--- src/rtl/serial_add_sequencer_pkg.sv ---
// Shared types for the bit-serial add/subtract sequencer.
// Holds the FSM state encoding and the default operand width.
package serial_add_sequencer_pkg;

  localparam int DEFAULT_WIDTH = 8;

  typedef enum logic [1:0] {
    IDLE = 2'd0,
    RUN  = 2'd1,
    DONE = 2'd2
  } state_t;

endpackage

--- src/rtl/serial_add_sequencer_fa.sv ---
// FullAdder: single-bit full adder cell shared by the serial datapath.
// Ports: a, b, c_in -> s (sum bit), c_out (carry out).
module FullAdder (
  input  logic a,
  input  logic b,
  input  logic c_in,
  output logic s,
  output logic c_out
);

  assign s     = a ^ b ^ c_in;
  assign c_out = (a & b) | (c_in & (a ^ b));

endmodule

--- src/rtl/serial_add_sequencer.sv ---
// Bit-serial add/subtract: one FullAdder reused for WIDTH cycles, LSB first.
// Ports: clk, reset (sync, high), start/sub/a/b/c_in in; busy/done/sum/c_out/ovf out.
module serial_add_sequencer
  import serial_add_sequencer_pkg::*;
#(
  parameter int WIDTH = DEFAULT_WIDTH
) (
  input  logic             clk,
  input  logic             reset,
  input  logic             start,
  input  logic             sub,
  input  logic [WIDTH-1:0] a,
  input  logic [WIDTH-1:0] b,
  input  logic             c_in,
  output logic             busy,
  output logic             done,
  output logic [WIDTH-1:0] sum,
  output logic             c_out,
  output logic             ovf
);

  localparam int CW = (WIDTH > 1) ? $clog2(WIDTH) : 1;
  localparam logic [CW-1:0] LAST = CW'(WIDTH - 1);
  localparam logic [CW-1:0] PRE  = CW'(WIDTH - 2);

  state_t           state_q;
  logic [WIDTH-1:0] a_sh_q;
  logic [WIDTH-1:0] b_sh_q;
  logic [WIDTH-1:0] sum_sh_q;
  logic [WIDTH-1:0] sum_sh_d;
  logic [CW-1:0]    cnt_q;
  logic             carry_q;
  logic             c_msb_q;
  logic             busy_q;
  logic             done_q;
  logic [WIDTH-1:0] sum_q;
  logic             c_out_q;
  logic             ovf_q;

  logic fa_s;
  logic fa_co;

  FullAdder u_fa (
    .a     (a_sh_q[0]),
    .b     (b_sh_q[0]),
    .c_in  (carry_q),
    .s     (fa_s),
    .c_out (fa_co)
  );

  // New sum bit enters at the MSB; the oldest bit falls off the bottom.
  assign sum_sh_d = WIDTH'({fa_s, sum_sh_q} >> 1);

  always_ff @(posedge clk) begin
    if (reset) begin
      state_q  <= IDLE;
      a_sh_q   <= '0;
      b_sh_q   <= '0;
      sum_sh_q <= '0;
      cnt_q    <= '0;
      carry_q  <= 1'b0;
      c_msb_q  <= 1'b0;
      busy_q   <= 1'b0;
      done_q   <= 1'b0;
      sum_q    <= '0;
      c_out_q  <= 1'b0;
      ovf_q    <= 1'b0;
    end else begin
      unique case (state_q)
        IDLE: begin
          if (start) begin
            a_sh_q   <= a;
            b_sh_q   <= sub ? ~b : b;
            carry_q  <= sub ? 1'b1 : c_in;
            cnt_q    <= '0;
            sum_sh_q <= '0;
            busy_q   <= 1'b1;
            state_q  <= RUN;
          end
        end
        RUN: begin
          sum_sh_q <= sum_sh_d;
          a_sh_q   <= a_sh_q >> 1;
          b_sh_q   <= b_sh_q >> 1;
          carry_q  <= fa_co;
          // Carry into the MSB, kept for the overflow check.
          if (cnt_q == PRE) begin
            c_msb_q <= fa_co;
          end
          if (cnt_q == LAST) begin
            state_q <= DONE;
            busy_q  <= 1'b0;
            done_q  <= 1'b1;
            sum_q   <= sum_sh_d;
            c_out_q <= fa_co;
            ovf_q   <= c_msb_q ^ fa_co;
          end else begin
            cnt_q <= cnt_q + 1'b1;
          end
        end
        DONE: begin
          done_q  <= 1'b0;
          state_q <= IDLE;
        end
        default: begin
          state_q <= IDLE;
        end
      endcase
    end
  end

  assign busy  = busy_q;
  assign done  = done_q;
  assign sum   = sum_q;
  assign c_out = c_out_q;
  assign ovf   = ovf_q;

endmodule

--- config.mk ---
export PLATFORM = asap7
export DESIGN_NAME = serial_add_sequencer
export DESIGN_NICKNAME = d
export VERILOG_FILES = /design/src/rtl/serial_add_sequencer_pkg.sv /design/src/rtl/serial_add_sequencer_fa.sv /design/src/rtl/serial_add_sequencer.sv
export SDC_FILE = /design/constraint.sdc
export NUM_CORES = 1
export LEC_CHECK = 0
export ABC_CLOCK_PERIOD_IN_PS = 376
export BUFFER_PORTS_ARGS = -buffer_cell BUFx2_ASAP7_75t_R
export CAP_MARGIN = 30
export CORE_ASPECT_RATIO = 1.2
export CORE_MARGIN = 2
export CORE_UTILIZATION = 50
export CORNER = WC
export CTS_CLUSTER_DIAMETER = 30
export DETAILED_ROUTE_END_ITERATION = 8
export GPL_ROUTABILITY_DRIVEN = 0
export GPL_TIMING_DRIVEN = 0
export PLACE_DENSITY = 0.73
export SETUP_SLACK_MARGIN = 15.0
export SLEW_MARGIN = 10
export SYNTH_ARGS = -nofsm -noshare
export SYNTH_HDL_FRONTEND = slang
export SYNTH_SLANG_ARGS = --single-unit
--- constraint.sdc ---
# times in ps, capacitances in fF
create_clock -name clk -period 376 [get_ports clk]
set_input_delay 56.4 -clock clk [delete_from_list [all_inputs] [get_ports clk]]
set_output_delay 56.4 -clock clk [all_outputs]
set_load 1 [all_outputs]
==> reports/metrics.json, run 1 <==
{
  "area.growth.synth_to_final_pct": 16.4,
  "p_leak_nw": 408,
  "whs_ps": 10.9,
  "worstPathArrival_ps": 423,
  "dieArea_um2": 136,
  "wl_per_cell_um": 1.57,
  "peakVddDrop_mv": 1.51,
  "worst_skew_pair.late_latency_ps": 80,
  "run_status": "complete, no violations",
  "post-dp-hpwl_um": 365,
  "numCtsBuffers": 5,
  "timing.final.max_slew_violations": 0,
  "groute.usage.overall_pct": 4.62,
  "die_h_um": 12.4,
  "dpl_cell_area_um2": 33.3,
  "global_route_wire_length_before_repair_um": 825,
  "yosysWarningCount": 1,
  "floorplan.die.width_um": 11.0,
  "preCtsSetupSlack_ps": 10.9,
  "grt_setup_unrepaired": "yes",
  "finalHoldViolations": 0,
  "critPathMaxFanout": 5,
  "fraction_of_final_layout_cells_sized_beyond_drive_strength_1_pct": 44.6,
  "postLayoutCellArea_um2": 34.1,
  "cts_root_buffer": "BUFx2",
  "synth.net_count": 227,
  "synthesis.area_per_instance_um2": 0.143,
  "max_freq_ghz": 2.77,
  "crit_path_top_delay_cell": "DFFHQNx1",
  "ys_ff_latch": 42,
  "fp.coreArea_um2": 56.0,
  "first_pass_iters": 2,
  "worstMarginPinSlew_ps": 119,
  "cp-start-kind": "register",
  "floorplan.initialDensity_pct": 52.3,
  "hold-path-cell-count": 3,
  "route.vias.total": 1850,
  "critPathKind": "reg -> reg",
  "worst_slew_margin_rel_pct": 62.8,
  "ctsLongestPathBuffers": 2,
  "timing.critical_path.to_type": "register",
  "layout.nets": 273,
  "period_share_pct": 95.9,
  "detail_route.wirelength_um": 488,
  "buffer_ports.inserted": 31,
  "drt-initial-drc-count": 72,
  "ios": 33,
  "worst_setup_hold_path_clk_slew_ps": 58,
  "number_of_global_route_vias_before_repair": 1826,
  "synthesized_cell_area_um2": 29.3,
  "cp_data_required_time_ps": 438,
  "row_count": 30,
  "clock-skew-final_ps": 7.84,
  "dp_cells": 296,
  "finalSetupViolCount": 0,
  "syn_inst": 205,
  "cpPeakStageDelay_ps": 108,
  "cap_violations": 0,
  "final_core_utilization_pct": 60.9,
  "wirelength_m2_um": 198,
  "final.setup.tns_ps": 0,
  "routed-wl-m3_um": 228,
  "post_layout_nonfiller_instances": 311,
  "cts.sinks": 42,
  "cts_tree": "done",
  "antennaDiodeCount": 0,
  "timing.critical_path.cells": "OR5x1 > BUFx3 > NAND2x1 > OA211x2 > BUFx6f",
  "worstHoldPathType": "in -> reg",
  "setup_ws_ps": 15.3,
  "worst-r2r-cell-count": 5,
  "synth.yosys.seq_area_share_pct": 41.8,
  "timing.final.crit_period_ps": 361,
  "m4_wirelength_um": 37,
  "drcViolationCount": 0,
  "synth.lib_cells_used.distinct": 28,
  "overflow": 0,
  "grt_start_max_net_pins": 13,
  "power.total_mw": 0.197,
  "htree_num_levels": 2,
  "antenna_violating_nets_post_route": 0,
  "avgViaCountPerCell": 5.95,
  "power.density_mw_per_mm2": 5770
}
==> power by group <==
part | switching (mW) | leakage (nW) | internal (mW) | total (mW)
registers | 0.00318 | 112 | 0.110 | 0.113
logic | 0.0178 | 288 | 0.0180 | 0.0361
clock network | 0.0323 | 7.66 | 0.0154 | 0.0477
total | 0.0533 | 408 | 0.143 | 0.197
==> cell usage after synthesis, drive strengths merged <==
cell / number / share of area [%]
XNOR2: 8 / 4.4
OA211: 13 / 5.2
OAI22: 7 / 3.5
DFFHQN: 42 / 42
OR5: 2 / 0.80
AO22: 1 / 0.45
AOI221: 7 / 4.9
BUF: 23 / 8.4
AND2: 3 / 0.90
OR3: 2 / 0.60
OR2: 1 / 0.30
OAI21: 2 / 0.80
OA22: 1 / 0.50
OA21: 12 / 4.2
XOR2: 1 / 0.55
NOR2: 4 / 1.2
AOI21: 11 / 4.4
AO221: 7 / 3.5
INV: 30 / 4.6
NAND2: 19 / 5.9
AND3: 4 / 1.2
AOI211: 1 / 0.60
AO21: 3 / 0.90
FA: 1 / 0.70
==> layer usage <==
| metal | vias up | global-route usage, % | share of wire, % |
|---|---|---|---|
| M4 | 19 | 2.42 | 7.6 |
| M7 | - | 0 | 0 |
| M1 | 778 | - | - |
| M6 | 0 | 0 | 0 |
| M3 | 68 | 8.99 | 47 |
| M5 | 0 | 1.98 | 4.9 |
| M2 | 985 | 9.26 | 41 |
==> cell usage in the layout, fill, tap and decap left out, drive strengths merged <==
cell	count
AOI221	7
AO221	7
XOR2	1
XNOR2	8
OA211	13
OR5	2
DFFHQN	42
OA22	1
NOR2	4
INV	31
AND3	4
AO22	1
OAI21	2
OAI22	7
FA	1
AO21	3
OR3	2
NAND2	19
AOI211	1
OA21	12
AND2	3
AOI21	11
OR2	1
BUF	68
==> worst max-delay path, delay by kind of cell, from the launching register on <==
kind | cells | cell delay, ps
AND/OR/NAND/NOR | 2 | 119
buffers and inverters | 2 | 73
flip-flops | 1 | 108
AO/OA/AOI/OAI | 1 | 43
==> kinds of logic after synthesis <==
family	synth area share, %
flip-flops	41.8
XOR/XNOR	4.93
AO/OA/AOI/OAI	28.8
adder cells (fa/ha/maj)	0.697
buffers and inverters	12.9
AND/OR/NAND/NOR	10.8
==> layout make-up <==
class,instances,area [µm²]
flip-flops and latches,42,12.2
plain buffers,16,1.52
fillers,294,21.9
clock inverters,1,0.0729
clock buffers,6,0.481
multi-input cells,110,13.3
inverters,30,1.34
repair buffers,46,3.38
well taps,60,1.75
==> sequential cells by signal, indices dropped and copies added (netlist names), 2 cells and up <==
register  count
a_sh_q        8
b_sh_q        8
sum           8
sum_sh_q      7
cnt_q         3
state_q       2
==> worst paths after layout <==
kind	from	end	slack, ps
hold / removal	a[5]	a_sh_q[5]	11
setup reg to reg	state_q[0]	sum[5]	15
setup / recovery	state_q[0]	sum[5]	15
hold reg to reg	b_sh_q[3]	b_sh_q[3]	76
==> timing repair <==
| action | 4_1_cts | 5_1_grt |
|---|---|---|
| hold buffers | 0 | 0 |
| endpoints found under the setup margin | 17 | 29 |
| resized for setup | 2 | 2 |
| pin swaps | 2 | 10 |
| gates cloned | 1 | 0 |
| setup buffers | 4 | 10 |
Power figures use the tool's default switching activity.
==> inputs of run 2 (changes only) <==
GPL_TIMING_DRIVEN = 1   (was 0)
PLACE_DENSITY = 0.72   (was 0.73)
SYNTH_HIERARCHICAL = 1   (was not set)
SYNTH_MINIMUM_KEEP_SIZE = 0   (was not set)
==> run 2 against run 1 <==
Compared with the run above: core utilization down 4.5 points; clock power up 31%; design area down 2.8%; routed wire length down 3.5%; maximum frequency up 4.4%; highest routed layer unchanged; synthesized cell count up 1.5%; critical path type unchanged; via count down 0.81%; sequential share of layout area up 1.1 points; flip-flop and latch count unchanged; first-iteration DRC count up 4.2%; die area up 2.6%; worst setup slack better by 15 ps.
==> reports/metrics.json, run 2 <==
{
  "post-dp-hpwl_um": 354,
  "synth-async-reset-ratio_pct": 0,
  "antennaDiodeCount": 0,
  "synthesis.area_per_instance_um2": 0.146,
  "critPathMaxFanout": 2,
  "avgViaCountPerCell": 6.22,
  "period_share_pct": 91.9,
  "wl_per_cell_um": 1.60,
  "yosysTopAreaCell": "DFFHQNx1",
  "synthesized_cell_area_um2": 30.4,
  "synth.net_count": 230,
  "grt_start_max_net_pins": 22,
  "die_h_um": 12.5,
  "cap_violations": 0,
  "yosysMostFrequentCell": "DFFHQNx1",
  "netlist_top_cells_count": "DFFHQNx1 (42), INVx1 (27), OA211x2 (20), NAND2x1 (14)",
  "synth.yosys.seq_area_share_pct": 40.2,
  "ios": 33,
  "finalHoldViolations": 0,
  "grt_setup_unrepaired": "no",
  "layout.nets": 254,
  "post-synth-top-area-fraction_pct": 40.2,
  "setup.reg_to_reg.worst_slack_ps": 31,
  "cts.sinks": 42,
  "ys_top_cells_by_area": "DFFHQNx1 (40%), OA211x2 (7.7%), BUFx6f (4.3%), XNOR2x2 (4.2%), AOI211x1 (4.0%)",
  "worst_setup_hold_path_clk_slew_ps": 58,
  "buffer_ports.inserted": 32,
  "global_route_wire_length_before_repair_um": 782,
  "groute.usage.overall_pct": 4.19,
  "ys_ff_latch": 42,
  "worst_skew_pair.late_latency_ps": 82,
  "synth.lib_cells_used.distinct": 32,
  "cts_root_buffer": "BUFx2",
  "post_layout_nonfiller_instances": 295,
  "drt-initial-drc-count": 75,
  "critPathKind": "reg -> reg",
  "numCtsBuffers": 5,
  "fraction_of_final_layout_cells_sized_beyond_drive_strength_1_pct": 44.2,
  "finalSetupViolCount": 0,
  "antenna_violating_nets_post_route": 0,
  "peakVddDrop_mv": 1.56,
  "dieArea_um2": 140,
  "cp_data_required_time_ps": 436,
  "cp-start-kind": "register",
  "worstMarginPinSlew_ps": 159,
  "layout_common_cells": "BUFx2 (45), DFFHQNx1 (41), INVx1 (27), OA211x2 (20), NAND2x1 (13)",
  "first_pass_iters": 4,
  "timing.final.crit_period_ps": 345,
  "power.density_mw_per_mm2": 6220,
  "worst_slew_margin_rel_pct": 50.5,
  "detail_route.wirelength_um": 471,
  "route.vias.total": 1835,
  "timing.critical_path.to_type": "register",
  "power.net_switching_mw": 0.0511,
  "syn_inst": 208,
  "power.total_mw": 0.206,
  "final.setup.tns_ps": 0,
  "floorplan.die.width_um": 11.1,
  "ctsLongestPathBuffers": 2,
  "final_common_cell": "BUFx2",
  "fp.coreArea_um2": 58.8,
  "timing.final.max_slew_violations": 0,
  "cts_tree": "done",
  "number_of_global_route_vias_before_repair": 1732,
  "worstPathArrival_ps": 405,
  "row_count": 31,
  "synth_flop_cell": "DFFHQNx1",
  "clock-skew-final_ps": 7.98,
  "power.share.combinational_pct": 15.4,
  "yosysWarningCount": 33,
  "netSwitchingFraction_pct": 24.8,
  "power.clock.fraction_pct": 30.4,
  "max_freq_ghz": 2.90,
  "holdBufCountCts": 0,
  "sequentialPowerShare_pct": 54.2,
  "htree_num_levels": 2,
  "floorplan.initialDensity_pct": 51.8,
  "run_status": "complete, no violations",
  "worstHoldPathType": "in -> reg",
  "area.growth.synth_to_final_pct": 8.91,
  "overflow": 0,
  "drcViolationCount": 0,
  "internal_power_mw": 0.155,
  "dp_cells": 287,
  "p_leak_nw": 367
}
-- run 2: cell families after synthesis --
| group | synth area share (%) |
|---|---|
| buf+inv | 15.0 |
| flops | 40.2 |
| fa+ha+maj | 0.670 |
| xor+xnor | 4.74 |
| compound gates | 29.7 |
| simple gates | 9.67 |
-- run 2: worst paths after layout --
kind | start | end | depth (start not counted)
setup / recovery | a_sh_q[0] | sum[7] | 6
hold / removal | a[3] | a_sh_q[3] | 4
setup reg to reg | a_sh_q[0] | sum[7] | 6
hold reg to reg | sum_sh_q[7] | sum_sh_q[6] | 1
-- run 2: power by group through the flow --
stage,sequential [mW],clock (mW),combinational (mW)
global placement,0.116,0,0.0316
global route,0.112,0.0668,0.0336
CTS,0.112,0.0634,0.0318
floorplan,0.116,0,0.0259
detailed placement,0.116,0,0.0317
finish,0.112,0.0626,0.0317
-- run 2: area by class of cell --
cell class                      count  area, µm²
Inverter                           32       1.55
Clock inverter                      1     0.0729
Timing Repair Buffer               41       3.00
Multi-Input combinational cell    110       13.7
Tap cell                           62       1.81
Clock buffer                        7      0.773
Fill cell                         330       25.6
Sequential cell                    42       12.3
-- run 2: metal layers --
metal | vias up | wire, µm | GRT usage [%]
M4 | 28 | 35 | 2.02
M1 | 758 | - | -
M2 | 985 | 188 | 8.49
M5 | 0 | 24 | 1.97
M3 | 64 | 222 | 8.02
M7 | - | 0 | 0
M6 | 0 | 0 | 0
-- run 2: stage by stage --
stage | hold WS [ps] | setup WS (ps) | cell area, µm² | utilization, %
floorplan | 79.1 | 34.5 | 30.4 | -
global placement | 81.7 | 36.6 | 32.2 | 54.9
detailed placement | 82.5 | 36.4 | 32.2 | 54.9
CTS | 22.6 | 27.6 | 33.1 | 56.3
global route | 18.4 | 15.1 | 33.2 | 56.4
finish | 23.9 | 30.6 | 33.2 | 56.4
-- run 2: repair_timing --
| action | 4_1_cts | 5_1_grt |
|---|---|---|
| setup buffers | 0 | 0 |
| setup endpoints to repair | 0 | 8 |
| resized for setup | 0 | 2 |
-- run 2: worst max-delay path, cell delays in order (launching register included) --
cell and delay (ps):
DFFHQNx1 95, INVx1 30, FAx1 96, INVx3 18
INVx1 21, NAND2x1 20, OA211x2 43
==> inputs of run 3 (changes only) <==
RECOVER_POWER = 25   (was not set)
==> run 3 against run 2 <==
Compared with the run above: flip-flop and latch count is the same; register-to-register slack worse by 4 ps; routed wire length up 0.21%; power grew 0.14%; via count increased by 0.87%; sequential power about the same; global-route usage stayed put; design area hardly changed; highest routed layer unchanged.
==> reports/metrics.json, run 3 (synthesized netlist as in run 2, its figures left out) <==
{
  "worst-r2r-cell-count": 4,
  "cts_root_buffer": "BUFx2",
  "routed-wl-m3_um": 222,
  "post_layout_nonfiller_instances": 295,
  "crit_path_top_delay_cell": "DFFHQNx1",
  "groute.usage.overall_pct": 4.19,
  "final_common_cell": "BUFx2",
  "finalSetupViolCount": 0,
  "crit_path_frequent_cell": "OA21x2",
  "sequentialPowerShare_pct": 54.2,
  "wirelength_m2_um": 190,
  "max_freq_ghz": 2.86,
  "power.share.combinational_pct": 15.4,
  "worst_slew_margin_rel_pct": 50.6,
  "worst_skew_pair.late_latency_ps": 82,
  "clock-skew-final_ps": 8.33,
  "drcViolationCount": 0,
  "die_h_um": 12.5,
  "postLayoutCellArea_um2": 33.1,
  "nFillCells": 331,
  "final-seq-area_um2": 12.2,
  "power.net_switching_mw": 0.0514,
  "holdCritStartpoint": "a[3]",
  "peakVddDrop_mv": 1.56,
  "grt_start_max_net_pins": 22,
  "floorplan.initialDensity_pct": 51.8,
  "setup_ws_ps": 26.3,
  "min_delay_worst_endpoint": "a_sh_q[3]",
  "route.vias.total": 1851,
  "multi_input_area_um2": 13.7,
  "timing.final.crit_period_ps": 350,
  "fraction_of_final_layout_cells_sized_beyond_drive_strength_1_pct": 43.8,
  "p_leak_nw": 366,
  "preCtsSetupSlack_ps": 36.4,
  "dpl_cell_area_um2": 32.2,
  "timing.critical_path.to_type": "register",
  "dp_cells": 287,
  "r2r-start": "state_q[1]",
  "hold-path-cell-count": 4,
  "fp.coreArea_um2": 58.8,
  "netSwitchingFraction_pct": 24.9,
  "number_of_global_route_vias_before_repair": 1732,
  "htree_num_levels": 2,
  "area.growth.synth_to_final_pct": 8.86,
  "cts_tree": "done",
  "floorplan.die.width_um": 11.1,
  "ios": 33,
  "grt_setup_unrepaired": "no",
  "timing.critical_path.cells": "BUFx3 > OA21x2 > OA211x2 > OA21x2",
  "cts.sinks": 42,
  "timing.final.max_slew_violations": 0,
  "buffer_ports.inserted": 32,
  "worstHoldPathType": "in -> reg",
  "cp-start-kind": "register",
  "detail_route.wirelength_um": 472,
  "regToRegEndpoint": "carry_q",
  "run_status": "complete, no violations",
  "final.setup.tns_ps": 0,
  "critPathMaxFanout": 12,
  "cts_resized": 0,
  "wl_per_cell_um": 1.60,
  "numCtsBuffers": 5,
  "cp_data_required_time_ps": 436,
  "finalHoldViolations": 0,
  "internal_power_mw": 0.155,
  "worst_setup_hold_path_clk_slew_ps": 58,
  "global_route_wire_length_before_repair_um": 782,
  "ctsLongestPathBuffers": 2,
  "dieArea_um2": 140,
  "cap_violations": 0,
  "m4_wirelength_um": 35,
  "antennaDiodeCount": 0,
  "worstMarginPinSlew_ps": 158,
  "holdBufCountCts": 0,
  "power.density_mw_per_mm2": 6230,
  "critPathKind": "reg -> reg",
  "row_count": 31,
  "overflow": 0,
  "layout_common_cells": "BUFx2 (45), DFFHQNx1 (42), INVx1 (27), OA211x2 (20), NAND2x1 (13)",
  "post-dp-hpwl_um": 354,
  "layout.nets": 254,
  "cpPeakStageDelay_ps": 133,
  "drt-initial-drc-count": 75,
  "setup.reg_to_reg.worst_slack_ps": 26,
  "antenna_violating_nets_post_route": 0,
  "first_pass_iters": 2,
  "period_share_pct": 93.0,
  "avgViaCountPerCell": 6.27,
  "power.clock.fraction_pct": 30.5,
  "worstPathArrival_ps": 410,
  "cts_setup_buffers": 0
}
run 3: cell types whose count changed in the layout (fill, tap and decap cells not counted):
| cell | previous run | this run |
|---|---|---|
| DFFHQNx1 | 41 | 42 |
| DFFHQNx2 | 1 | 0 |
run 3: final cells by class:
class | count | area share (%)
inverters | 32 | 4.66
clock inverters | 1 | 0.220
flip-flops and latches | 42 | 37.0
repair buffers | 41 | 9.06
clock buffers | 7 | 2.33
multi-input cells | 110 | 41.3
well taps | 62 | 5.46
run 3: worst max path at each step:
stage,cells after the start,startpoint,slack [ps],end
2_1_floorplan,7,a_sh_q[0],35,sum[7]
3_3_place_gp,4,state_q[1],37,a_sh_q[6]
3_5_place_dp,4,state_q[1],36,a_sh_q[4]
4_1_cts,3,state_q[1],28,sum_sh_q[7]
5_1_grt,4,state_q[1],14,a_sh_q[5]
6_report,4,state_q[1],26,carry_q
run 3: critical path, delay by kind of cell (launching register included):
family                 cells  cell delay (ps)
DFF                        1              133
buffers and inverters      1               62
AOI/OAI and AO/OA          3              131
run 3: power groups by stage:
stage	Clock [mW]	Combinational, mW	Sequential (mW)
finish	0.0629	0.0317	0.112
global route	0.0668	0.0336	0.112
detailed placement	0	0.0317	0.116
floorplan	0	0.0259	0.116
CTS	0.0634	0.0318	0.112
global placement	0	0.0316	0.116
run 3: metrics by stage:
step / power (mW) / utilization, % / hold slack (ps)
CTS: 0.207 / 56.3 / 22.6
detailed placement: 0.148 / 54.9 / 82.5
finish: 0.206 / 56.4 / 24.0
global placement: 0.148 / 54.9 / 81.7
global route: 0.213 / 56.4 / 18.4
floorplan: 0.142 / - / 79.1
run 3: metal layers:
layer	up-vias	global-route usage, %	part of all wire, %
M1	758	-	-
M2	996	8.49	40
M3	72	8.02	47
M4	25	2.02	7.4
M5	0	1.97	5.1
M6	0	0	0
M7	-	0	0
